<file path="src/rtl/deconvolution_pkg.sv">
// Shared types and constants for the deconvolution block: FSM states,
// residual width and output saturation limits.
package deconvolution_pkg;

  typedef enum logic [1:0] {IDLE, MAC, DIV, OUT} state_t;

  localparam int DEF_N = 16;

  // Residual carries y (2N) minus up to LEN1-1 products (2N each) plus sign headroom.
  function automatic int res_width(input int n);
    return 2 * n + 2;
  endfunction

  function automatic longint sat_max(input int n);
    return (longint'(1) <<< (n - 1)) - 1;
  endfunction

  function automatic longint sat_min(input int n);
    return -(longint'(1) <<< (n - 1));
  endfunction

endpackage

</file>
<file path="src/rtl/deconvolution_if.sv">
// Streaming handshake bundle: convolved samples in, recovered samples out.
interface deconvolution_if #(parameter int N = 16);

  logic                  in_valid;
  logic                  in_ready;
  logic signed [2*N-1:0] in_data;
  logic                  out_valid;
  logic                  out_ready;
  logic signed [N-1:0]   out_data;

  modport master (output in_valid, in_data, out_ready,
                  input  in_ready, out_valid, out_data);
  modport slave  (input  in_valid, in_data, out_ready,
                  output in_ready, out_valid, out_data);

endinterface

</file>
<file path="src/rtl/deconv_div.sv">
// Restoring serial divider: signed RW-bit dividend by signed N-bit divisor,
// one quotient bit per cycle, result rounded toward zero.
module deconv_div
  import deconvolution_pkg::*;
#(
  parameter int N  = 16,
  parameter int RW = res_width(N)
) (
  input  logic                 clk,
  input  logic                 rst_n,
  input  logic                 start,
  input  logic signed [RW-1:0] dividend,
  input  logic signed [N-1:0]  divisor,
  output logic signed [RW-1:0] quotient,
  output logic                 done
);

  localparam int CW = $clog2(RW + 1);

  logic [N-1:0]  rem;
  logic [N-1:0]  dvs_abs;
  logic [RW-1:0] quo;
  logic [CW-1:0] cnt;
  logic          neg;
  logic          busy;

  logic [RW-1:0] dvd_abs;
  logic [N-1:0]  dvs_in_abs;
  logic [N-1:0]  rem_in;
  logic [N-1:0]  dvs_use;
  logic [N:0]    trial;
  logic          bit_in;
  logic          q_bit;
  logic [N-1:0]  rem_nxt;

  assign dvd_abs    = dividend[RW-1] ? $unsigned(-dividend) : $unsigned(dividend);
  assign dvs_in_abs = divisor[N-1]   ? $unsigned(-divisor)  : $unsigned(divisor);

  // The load cycle already performs the first shift/subtract, so the
  // quotient is complete RW cycles after start, counting the start edge.
  always_comb begin
    rem_in  = start ? '0 : rem;
    bit_in  = start ? dvd_abs[RW-1] : quo[RW-1];
    dvs_use = start ? dvs_in_abs : dvs_abs;
    trial   = {rem_in, bit_in};
    q_bit   = (trial >= {1'b0, dvs_use});
    rem_nxt = q_bit ? N'(trial - {1'b0, dvs_use}) : N'(trial);
  end

  always_ff @(posedge clk or negedge rst_n) begin
    if (!rst_n) begin
      rem     <= '0;
      dvs_abs <= '0;
      quo     <= '0;
      cnt     <= '0;
      neg     <= 1'b0;
      busy    <= 1'b0;
    end else if (start) begin
      rem     <= rem_nxt;
      quo     <= {dvd_abs[RW-2:0], q_bit};
      dvs_abs <= dvs_in_abs;
      neg     <= dividend[RW-1] ^ divisor[N-1];
      cnt     <= CW'(RW - 1);
      busy    <= 1'b1;
    end else if (busy && cnt != '0) begin
      rem <= rem_nxt;
      quo <= {quo[RW-2:0], q_bit};
      cnt <= cnt - 1'b1;
    end
  end

  assign quotient = neg ? -$signed(quo) : $signed(quo);
  assign done     = busy && (cnt == '0);

endmodule

</file>
<file path="src/rtl/deconvolution.sv">
// Sample-by-sample inverse FIR: x[n] = (y[n] - sum h[k]*x[n-k]) / h[0].
// Define DECONV_SAT_EN to saturate out-of-range quotients instead of wrapping.
//
// state | meaning
// IDLE  | waiting for a sample, in_ready high once out of reset
// MAC   | one tap product subtracted from the residual per cycle
// DIV   | serial division of the residual by h[0]
// OUT   | result held on out_data until out_ready
module deconvolution
  import deconvolution_pkg::*;
#(
  parameter int N    = DEF_N,
  parameter int LEN1 = 3
) (
  input  logic              clk,
  input  logic              rst_n,
  input  logic [LEN1*N-1:0] signal1,
  input  logic              start,
  deconvolution_if.slave    bus,
  output logic              div_err
);

  localparam int RW = res_width(N);
  localparam int CW = $clog2(LEN1 + 1);
  localparam logic signed [N-1:0] OUT_MAX = N'(sat_max(N));
  localparam logic signed [N-1:0] OUT_MIN = N'(sat_min(N));
`ifdef DECONV_SAT_EN
  localparam logic signed [RW-1:0] Q_MAX = RW'(sat_max(N));
  localparam logic signed [RW-1:0] Q_MIN = RW'(sat_min(N));
`endif

  state_t              state;
  logic [LEN1*N-1:0]   taps_q;
  logic signed [N-1:0] hist [LEN1-1];
  logic signed [RW-1:0] acc;
  logic [CW-1:0]       mac_cnt;

  logic signed [N-1:0]   tap_sel;
  logic signed [N-1:0]   hist_sel;
  logic signed [2*N-1:0] prod;
  logic signed [RW-1:0]  acc_nxt;
  logic signed [RW-1:0]  quo;
  logic signed [N-1:0]   result;
  logic                  div_start;
  logic                  div_done;
  logic                  accept;
  logic                  h0_zero;

  assign accept    = (state == IDLE) && bus.in_ready && bus.in_valid;
  assign div_start = (state == MAC) && (mac_cnt == CW'(1));
  assign h0_zero   = ~|taps_q[N-1:0];

  // mac_cnt counts down from LEN1-1, selecting taps 1..LEN1-1 in turn.
  always_comb begin
    tap_sel  = '0;
    hist_sel = '0;
    for (int k = 1; k < LEN1; k++) begin
      if (mac_cnt == CW'(LEN1 - k)) begin
        tap_sel  = taps_q[k*N +: N];
        hist_sel = hist[k-1];
      end
    end
    prod    = tap_sel * hist_sel;
    acc_nxt = acc - {{(RW-2*N){prod[2*N-1]}}, prod};
  end

  always_comb begin
    result = '0;
    if (h0_zero) begin
      if (acc[RW-1])     result = OUT_MIN;
      else if (|acc)     result = OUT_MAX;
    end else begin
`ifdef DECONV_SAT_EN
      if (quo > Q_MAX)      result = OUT_MAX;
      else if (quo < Q_MIN) result = OUT_MIN;
      else                  result = N'(quo);
`else
      result = N'(quo);
`endif
    end
  end

  // Dividend is the residual including the last MAC product, so the
  // divider starts on the same edge that enters DIV.
  deconv_div #(.N(N), .RW(RW)) u_div (
    .clk      (clk),
    .rst_n    (rst_n),
    .start    (div_start),
    .dividend (acc_nxt),
    .divisor  (taps_q[N-1:0]),
    .quotient (quo),
    .done     (div_done)
  );

  always_ff @(posedge clk or negedge rst_n) begin
    if (!rst_n) begin
      state         <= IDLE;
      taps_q        <= '0;
      acc           <= '0;
      mac_cnt       <= '0;
      div_err       <= 1'b0;
      bus.in_ready  <= 1'b0;
      bus.out_valid <= 1'b0;
      bus.out_data  <= '0;
      for (int k = 0; k < LEN1 - 1; k++) hist[k] <= '0;
    end else begin
      case (state)
        IDLE: begin
          if (start) begin
            div_err <= 1'b0;
            for (int k = 0; k < LEN1 - 1; k++) hist[k] <= '0;
          end
          if (accept) begin
            taps_q       <= signal1;
            acc          <= {{(RW-2*N){bus.in_data[2*N-1]}}, bus.in_data};
            mac_cnt      <= CW'(LEN1 - 1);
            bus.in_ready <= 1'b0;
            state        <= MAC;
          end else begin
            bus.in_ready <= 1'b1;
          end
        end
        MAC: begin
          acc     <= acc_nxt;
          mac_cnt <= mac_cnt - 1'b1;
          if (mac_cnt == CW'(1)) state <= DIV;
        end
        DIV: begin
          if (div_done) begin
            bus.out_data  <= result;
            bus.out_valid <= 1'b1;
            if (h0_zero) div_err <= 1'b1;
            state <= OUT;
          end
        end
        OUT: begin
          if (bus.out_ready) begin
            bus.out_valid <= 1'b0;
            bus.in_ready  <= 1'b1;
            for (int k = LEN1 - 2; k > 0; k--) hist[k] <= hist[k-1];
            hist[0] <= bus.out_data;
            state   <= IDLE;
          end
        end
        default: state <= IDLE;
      endcase
    end
  end

endmodule

</file>
<file path="src/flat_wrapper.sv">
// flat-port wrapper written by rule: the top's interface ports become plain ports
module deconvolution_flat import deconvolution_pkg::*;
#(
  parameter int N    = DEF_N,
  parameter int LEN1 = 3
)
  (clk, rst_n, signal1, start, div_err, bus_in_valid, bus_in_data, bus_out_ready, bus_in_ready, bus_out_valid, bus_out_data);
  deconvolution_if #(.N(N)) bus_i ();
  input  logic clk;
  input  logic rst_n;
  input  logic [LEN1*N-1:0] signal1;
  input  logic start;
  output logic div_err;
  input wire logic [$bits(bus_i.in_valid)-1:0] bus_in_valid;
  input wire logic [$bits(bus_i.in_data)-1:0] bus_in_data;
  input wire logic [$bits(bus_i.out_ready)-1:0] bus_out_ready;
  output wire logic [$bits(bus_i.in_ready)-1:0] bus_in_ready;
  output wire logic [$bits(bus_i.out_valid)-1:0] bus_out_valid;
  output wire logic [$bits(bus_i.out_data)-1:0] bus_out_data;
  assign bus_i.in_valid = bus_in_valid;
  assign bus_i.in_data = bus_in_data;
  assign bus_i.out_ready = bus_out_ready;
  assign bus_in_ready = bus_i.in_ready;
  assign bus_out_valid = bus_i.out_valid;
  assign bus_out_data = bus_i.out_data;
  deconvolution #(.N(N), .LEN1(LEN1)) u_core (.clk(clk), .rst_n(rst_n), .signal1(signal1), .start(start), .bus(bus_i), .div_err(div_err));
endmodule
</file>
<file path="config.mk">
export PLATFORM = asap7
export DESIGN_NAME = deconvolution_flat
export DESIGN_NICKNAME = d
export VERILOG_FILES = /design/src/rtl/deconvolution_pkg.sv /design/src/rtl/deconvolution_if.sv /design/src/rtl/deconv_div.sv /design/src/rtl/deconvolution.sv /design/src/flat_wrapper.sv
export SDC_FILE = /design/constraint.sdc
export NUM_CORES = 1
export LEC_CHECK = 0
export BUFFER_PORTS_ARGS = -buffer_cell BUFx4_ASAP7_75t_R
export CELL_PAD_IN_SITES_DETAIL_PLACEMENT = 1
export CELL_PAD_IN_SITES_GLOBAL_PLACEMENT = 1
export CORE_MARGIN = 1.2
export CORE_UTILIZATION = 40
export CORNER = WC
export CTS_BUF_LIST = BUFx2_ASAP7_75t_R
export CTS_CLUSTER_SIZE = 16
export DETAILED_ROUTE_END_ITERATION = 16
export PLACE_DENSITY_LB_ADDON = 0.2
export RECOVER_POWER = 25
export SYNTH_ARGS = -nofsm -noshare
export SYNTH_HDL_FRONTEND = slang
export SYNTH_SLANG_ARGS = --single-unit
</file>
<file path="constraint.sdc">
# times in ps, capacitances in fF
create_clock -name clk -period 2400 [get_ports clk]
set_input_delay 240 -clock clk [delete_from_list [all_inputs] [get_ports clk]]
set_output_delay 240 -clock clk [all_outputs]
set_load 2 [all_outputs]
</file>
==> results of run 1 <==
[state kept, by name, indices dropped and copies added (netlist names), 2 cells and up]
signal and cells:
u_core.u_div.rem 16, u_core.mac_cnt 2, u_core.bus.out_data 16, u_core.u_div.quo 34, u_core.acc 34, u_core.hist 32, u_core.state 2, u_core.u_div.dvs_abs 16
u_core.taps_q 48, u_core.u_div.cnt 6
[kinds of logic after synthesis]
logic type | after synthesis | share of synthesized area
adders and majority gates | 293 | 0.143
and+or+nand+nor | 1029 | 0.244
AOI/OAI and AO/OA | 680 | 0.199
xor gates and xnor gates | 284 | 0.119
other | 1 | 0.000114
buffers and inverters | 648 | 0.0872
DFF | 211 | 0.208
[cell type report]
cell class / count / area (sq um)
tie: 211 / 9.23
fill: 6259 / 541
sequential: 211 / 80.0
tap: 286 / 8.34
clock inverter: 10 / 0.612
inverter: 489 / 21.5
clock buffer: 59 / 4.30
multi-input combinational: 2286 / 271
timing repair buffer: 183 / 16.7
[worst paths after layout]
path / startpoint / to / slack (ps) / cells after the start
worst max-delay path: u_core.mac_cnt[1] / u_core.u_div.rem[11] / 83 / 40
worst max register to register: u_core.mac_cnt[1] / u_core.u_div.rem[11] / 83 / 40
worst min register to register: u_core.bus.out_data[2] / u_core.bus.out_data[2] / 84 / 1
min in group asynchronous: rst_n / u_core.taps_q[13] / 201 / 1
max in group asynchronous: rst_n / u_core.acc[29] / 1756 / 2
worst min-delay path: u_core.bus.out_data[2] / u_core.bus.out_data[2] / 84 / 1
[synthesized netlist by cell type, drive strengths merged]
cell type    n
AND2       245
XOR2        81
AO22         9
OA21       112
MAJ         66
AOI211      19
XNOR2      203
AND3        88
TIEHI        1
OR5         11
NAND3       11
OAI21       73
NOR3        12
OA31         3
NAND2      237
AND5         6
DFFASRHQN  211
AOI221       2
AO221       15
AND4        43
OA33         1
OR4         34
OAI22       29
AO222        4
AOI21       63
OA222        2
INV        489
AOI22        4
OR3        105
AO31         4
OR2         68
AO33         2
NOR2       169
OA22        10
AO32        17
AO211        9
AO21       222
OA211       80
BUF        159
FA         227
[layer usage]
metal,GRT usage,vias up
M1,-,10128
M2,0.258,16619
M3,0.218,1307
M4,0.0186,146
M5,0.0153,0
M6,0,0
M7,0,-
[through the flow]
step | total power [mW] | utilization | std cells
2_1_floorplan | 0.0658 | - | 3356
3_3_place_gp | 0.0710 | 0.426 | 3650
3_5_place_dp | 0.0710 | 0.426 | 3650
4_1_cts | 0.123 | 0.431 | 3719
5_1_grt | 0.127 | 0.432 | 3735
6_report | 0.121 | 0.432 | 3735
[layout by cell type, fill, tap and decap left out, drive strengths merged, types with 34 or more instances in the layout]
master and count:
AND2 245, TIEHI 211, BUF 242, OR4 34, AND4 43, OA211 80, OR3 105, AOI21 63
FA 227, INV 499, OAI21 73, XNOR2 203, OR2 68, NAND2 237, XOR2 81, OA21 112
NOR2 169, MAJ 66, AND3 88, DFFASRHQN 211, AO21 222
[critical path: cells and delay by family, from the launching register on]
kind | cells | cell delay, ps
and+or+nand+nor | 9 | 502
AOI/OAI and AO/OA | 13 | 630
DFF | 1 | 120
buffers and inverters | 9 | 385
xor gates and xnor gates | 3 | 159
adders and majority gates | 6 | 463
[where the power goes]
group          internal [mW]  leakage [nW]  total, mW  switching [mW]
sequential            0.0563           511     0.0568               0
combinational        0.00280          5200     0.0126         0.00455
clock                 0.0198          63.4     0.0521          0.0322
total                 0.0789          5780      0.121          0.0368
[what timing repair did]
item | CTS | global route
setup buffers | 0 | 16
resized for setup | 0 | 1
hold endpoints to repair | 0 | 0
endpoints found under the setup margin | 0 | 17
==> results.txt, run 1 <==
* Status: complete, but fails checks
- The checks that failed: slew limit.
- The total count of max-transition violations in the final report came to 216.
* Crit Path Class: flop to flop
- Worst hold path class: flop to flop
* Initial Utilization: 0.404
- Layout area overhead: 7.05%
- Number of global-route vias before repair: 26842
* Data arrival time of the worst path: 2448 ps
- Max clock buf depth: 3
* H-tree depth: 2
- Routed length on M4: 723 microns
- Summed over all layers, the routed wires come to 9.77 mm.
* Number of hold-repair buffers added at the cts stage: 0
- Across the routed clock network, the largest skew measured is 25.9 ps.
- Cell leakage power: 5780 nW
* Setup-violating endpoint count in the final report: 0
- M3 layer wire length in the routed design: 4.90 mm
- The worst path in the final design needs a cycle of 2317 ps, including I/O delays and setup.
- Synth Area per Inst: 0.122 sq um
- VDD sags by at most 0.170 mV.
- Entering global routing, the biggest net connects 75 pins.
- For this run, the register share of the synthesized area comes to 0.208.
- For this run, the slowest stage of the critical path takes 123 ps.
* Sink Count: 211
- Uppermost signal routing layer after detailed routing: M5
- At the placement stage, the worst setup path has a slack of 54.2 ps.
- For this run, design rule violations remaining after detail routing come to 0.
- Smallest setup slack after layout: 83.3 ps
- Vertical extent of the die: 33.4 microns
- At the worst endpoint, the required time is 2531 ps.
- Antenna-violating nets left: 0
- Summing all non-filler instances in the final layout gives an area of 412 sq um.
* Placement row count: 114
- Category of the worst setup path capture point: flop
- By area the synthesized netlist is led by DFFASRHQNx1_ASAP7_75t_R (21%), FAx1_ASAP7_75t_R (12%), XNOR2x2_ASAP7_75t_R (8.2%).
- I/O pin cnt: 104
- The floorplan step defined a core boundary enclosing 952 sq um.
* Most frequent CP cell: FAx1_ASAP7_75t_R
- The routed layout has 28200 vias.
- Dividing the detail-routed wire length by the instance count gives 2.62 microns.
- At the pin with the least slew margin, the transition time is 547 ps.
- Before antenna repair, the detailed router went through 5 iterations.
* Smallest hold slack: 84.4 ps
- For this run, the total global-route usage over all layers was measured as 0.105.
* Yosys warning count: 1
- After detailed routing, the number of vias per cell comes to 7.55.
- Measured against its own limit, the worst slew margin works out to -0.710.
* Syn Inst Count: 3146
- Full die area: 1120 sq um
- In the final layout, the share of cells above drive strength 1 is 0.332.
* Number of synthesized register bits: 211
* Grt total ovfl: 0
- Highest-delay cell along the critical path: FAx1_ASAP7_75t_R
- For this block, wires on M2 add up to 3.97 mm.
- Summed over all instances, the cell type with the most area after synthesis is DFFASRHQNx1_ASAP7_75t_R.
* CP Max Fanout: 25
- Power per cell area: 295 nW/um^2
* Global-route wire length before repair: 15.1 mm
* Final #Nets: 3735
* Clk Latency, worst-skew pair: 168 ps
- HPWL after detailed placement: 7.94 mm
- Starting DRT DRC Count: 642
- Final RePlAce weighted congestion: 0.610
- For the final routed database, the setup TNS stands at 0 ps.
* Clock tree from TritonCTS: built
- Final Hold Vio Count: 0
* Setup repair after global routing missed its margin: no
- DIE WIDTH: 33.4 microns
- Across the run, the number of max-cap violations was 0.
- Share of the clock period used by the worst path: 0.965
- Total placed instance area: 406 sq um
- Max Clock Freq: 0.432 GHz
- The tree is rooted in a BUFx2_ASAP7_75t_R.
* Synthesized area: 384 sq um
- Clock buffer count from CTS: 41
* Number of distinct standard cells referenced by the synthesized netlist: 51
- Register clock-pin slew on the reported worst setup and hold paths: 39 ps
* CP startpoint kind: flop
- 0 antenna diodes ended up in the layout.
* Buffers on Ports: 103
- Area share of the largest cell type after synthesis: 0.208
(Power assumes the default switching activity.)
==> run 2, diff against run 1 <==
Settings changed: RECOVER_POWER 25 to unset.
==> results.txt, run 2 (synthesized netlist as in run 1, its figures left out) <==
- Leaving out fill and tap cells, the most frequent cells in the layout are INVx1_ASAP7_75t_R (487), AND2x2_ASAP7_75t_R (244), NAND2x1_ASAP7_75t_R (234).
* Final RePlAce weighted congestion: 0.610 (unchanged)
- Share of the clock period used by the worst path: 0.965 (about the same)
* Max clock buf depth: 3 (unchanged)
- Initial Utilization: 0.404 (unchanged)
* Most common cell after layout, fill and taps aside: INVx1_ASAP7_75t_R
* Worst-case headroom to the max-slew limit: 0.148 (+0.858)
- Total of max-cap violations: 0 (unchanged)
- The net count reported at finish was 3735 (unchanged).
- Starting DRT DRC Count: 642 (unchanged)
- Final Hold Vio Count: 0 (unchanged)
- Clock tree from TritonCTS: built
- Clock tree root buffer cell: BUFx2_ASAP7_75t_R
* CP Max Fanout: 25 (unchanged)
* Worst reg-to-reg path cell count: 39 (-2.5%)
- By startpoint and endpoint, the worst setup path is classified as flop to flop.
- Layout area overhead: 7.12% (about the same)
- I/O pin cnt: 104 (unchanged)
* Reg2Reg Setup Slack: 84 ps (about the same)
- Worst ir drop on vdd: 0.170 mV (+0.19%)
* Clk Latency, worst-skew pair: 167 ps (about the same)
- The run finished with clean final reports.
- The global-route wire length before repair came to 15.1 mm (unchanged).
- DIE WIDTH: 33.4 microns (unchanged)
* Placement row count: 114 (unchanged)
- More flip-flops sit in one register than any other, and that register is u_core.taps_q.
- Total power draw: 121 uW (about the same)
- The clock transition at the registers of the reported paths is 39 ps (about the same).
* Reg-to-reg endpoint: u_core.u_div.rem[11]
- Sink Count: 211 (unchanged)
- The height of the die was 33.4 microns (unchanged).
- The number of vias per cell came to 7.54 (about the same).
* Layout Skew: 24.6 ps (-1.30 ps)
- STA classifies the critical path startpoint as a flop.
- Number of antenna diodes: 0 (unchanged)
* Cell leakage power: 5780 nW (+0.11%)
* Most frequent CP cell: FAx1_ASAP7_75t_R
- The share of layout cells above drive strength 1 is 0.332 (unchanged).
* Power per cell area: 295 nW/um^2 (about the same)
* HPWL after detailed placement: 7.94 mm (unchanged)
- Total via count in the routed design: 28177 (-0.082%)
- In this run the worst setup path terminates at u_core.u_div.rem[11].
- Full die area: 1120 sq um (unchanged)
- Top flop regs: u_core.taps_q x48, u_core.acc x34, u_core.u_div.quo x34
- The final non-filler cell area was 412 sq um (about the same).
* Setup repair after global routing missed its margin: no
- Total placed instance area: 406 sq um (unchanged)
- Routed wire per std cell: 2.62 microns (about the same)
- The total number of H-tree levels came to 2 (unchanged).
* Data arrival time of the worst path: 2445 ps (-3 ps)
- The post-route antenna net violation count was 0 (unchanged).
- Max-slew violation count: 0 (-100%)
- Routed wire length: 9.77 mm (about the same)
* Number of hold-repair buffers added at the cts stage: 0 (unchanged)
- The via count of the first global-routing pass is 26842 (unchanged).
- The final count of negative-setup-slack endpoints came to 0 (unchanged).
- The required time at the worst-slack endpoint was 2529 ps (about the same).
- The total grt overflow is 0 (unchanged).
- The flip-flop count of the largest register, all copies and words added is 48 (unchanged).
- The placeable core region is 952 sq um (unchanged).
- Iteration count of the initial detailed-routing pass: 5 (unchanged)
- The clock buffer count from CTS came to 41 (unchanged).
- The count of placed standard cells including taps was 3650 (unchanged).
* Worst hold path class: primary input to asynchronous set/reset pin
- In this run the critical register-to-register path is launched from u_core.mac_cnt[1].
* Count of non-filler cells in the finished layout: 3735 (unchanged)
- The actual slew at the worst max-slew pin was 273 ps (-275 ps).
- The post-route minimum period came to 2316 ps (-1.14 ps).
* Category of the worst setup path capture point: flop
* Buffers on Ports: 103 (unchanged)
* GRT Overall Usage: 0.105 (unchanged)
* Crit-path max cell delay: 122 ps (about the same)
* Highest-delay cell along the critical path: FAx1_ASAP7_75t_R
- Tracing the worst setup path back leads to its startpoint at u_core.mac_cnt[1].
- Max Clock Freq: 0.432 GHz (about the same)
- The largest net degree at the start of global routing was 75 (unchanged).
- Setup TNS Final: 0 ps (unchanged)
- Number of design rule violations left after detail routing: 0 (unchanged)
[run 2: power by group]
| part | internal [mW] | switching, mW | leakage, nW |
|---|---|---|---|
| combinational | 0.00290 | 0.00456 | 5210 |
| sequential | 0.0562 | 0 | 511 |
| clock | 0.0198 | 0.0322 | 63.4 |
| total | 0.0789 | 0.0368 | 5780 |
[run 2: worst max-delay path, delay by kind of cell, from the launching register on]
| family | cells | cell delay, ps |
|---|---|---|
| buf+inv | 9 | 387 |
| compound gates | 11 | 527 |
| xor+xnor | 3 | 152 |
| flops | 1 | 120 |
| fa+ha+maj | 6 | 464 |
| simple gates | 10 | 611 |
[run 2: how the worst min path moves through the flow]
stage / from / to / slack (ps)
2_1_floorplan: u_core.hist[3] / u_core.hist[3] / 78
6_report: rst_n / u_core.taps_q[13] / 82
4_1_cts: rst_n / u_core.taps_q[7] / 66
5_1_grt: rst_n / u_core.taps_q[7] / 52
3_5_place_dp: u_core.bus.out_data[2] / u_core.bus.out_data[2] / 85
3_3_place_gp: u_core.bus.out_data[1] / u_core.bus.out_data[1] / 84
[run 2: layer usage]
layer  routed length [microns]  track usage  vias to the layer above  share of wire
M4                         748       0.0186                      157          0.077
M2                        3950        0.258                    16529           0.40
M7                           0            0                        -              0
M1                           -            -                    10127              -
M5                         180       0.0153                        0          0.018
M6                           0            0                        0              0
M3                        4890        0.218                     1364           0.50
[run 2: cell type report]
cell class	instances	area, sq um
Clock buffer	59	4.30
Multi-Input combinational cell	2286	271
Sequential cell	211	80.0
Clock inverter	10	0.612
Tie cell	211	9.23
Inverter	489	21.5
Timing Repair Buffer	183	16.9
Tap cell	286	8.34
Fill cell	6255	541
[run 2: what timing repair did]
action / in CTS / in global routing
endpoints found under the setup margin: 0 / 17
setup buffers: 0 / 16
gates resized for setup: 0 / 1
[run 2: metrics by stage]
step | utilization | setup WS (ps) | hold WS (ps)
2_1_floorplan | - | 65.9 | 77.7
3_3_place_gp | 0.426 | 97.7 | 84.0
3_5_place_dp | 0.426 | 54.2 | 84.9
4_1_cts | 0.431 | 43.0 | 66.4
5_1_grt | 0.432 | 1.04 | 52.0
6_report | 0.432 | 84.4 | 82.0
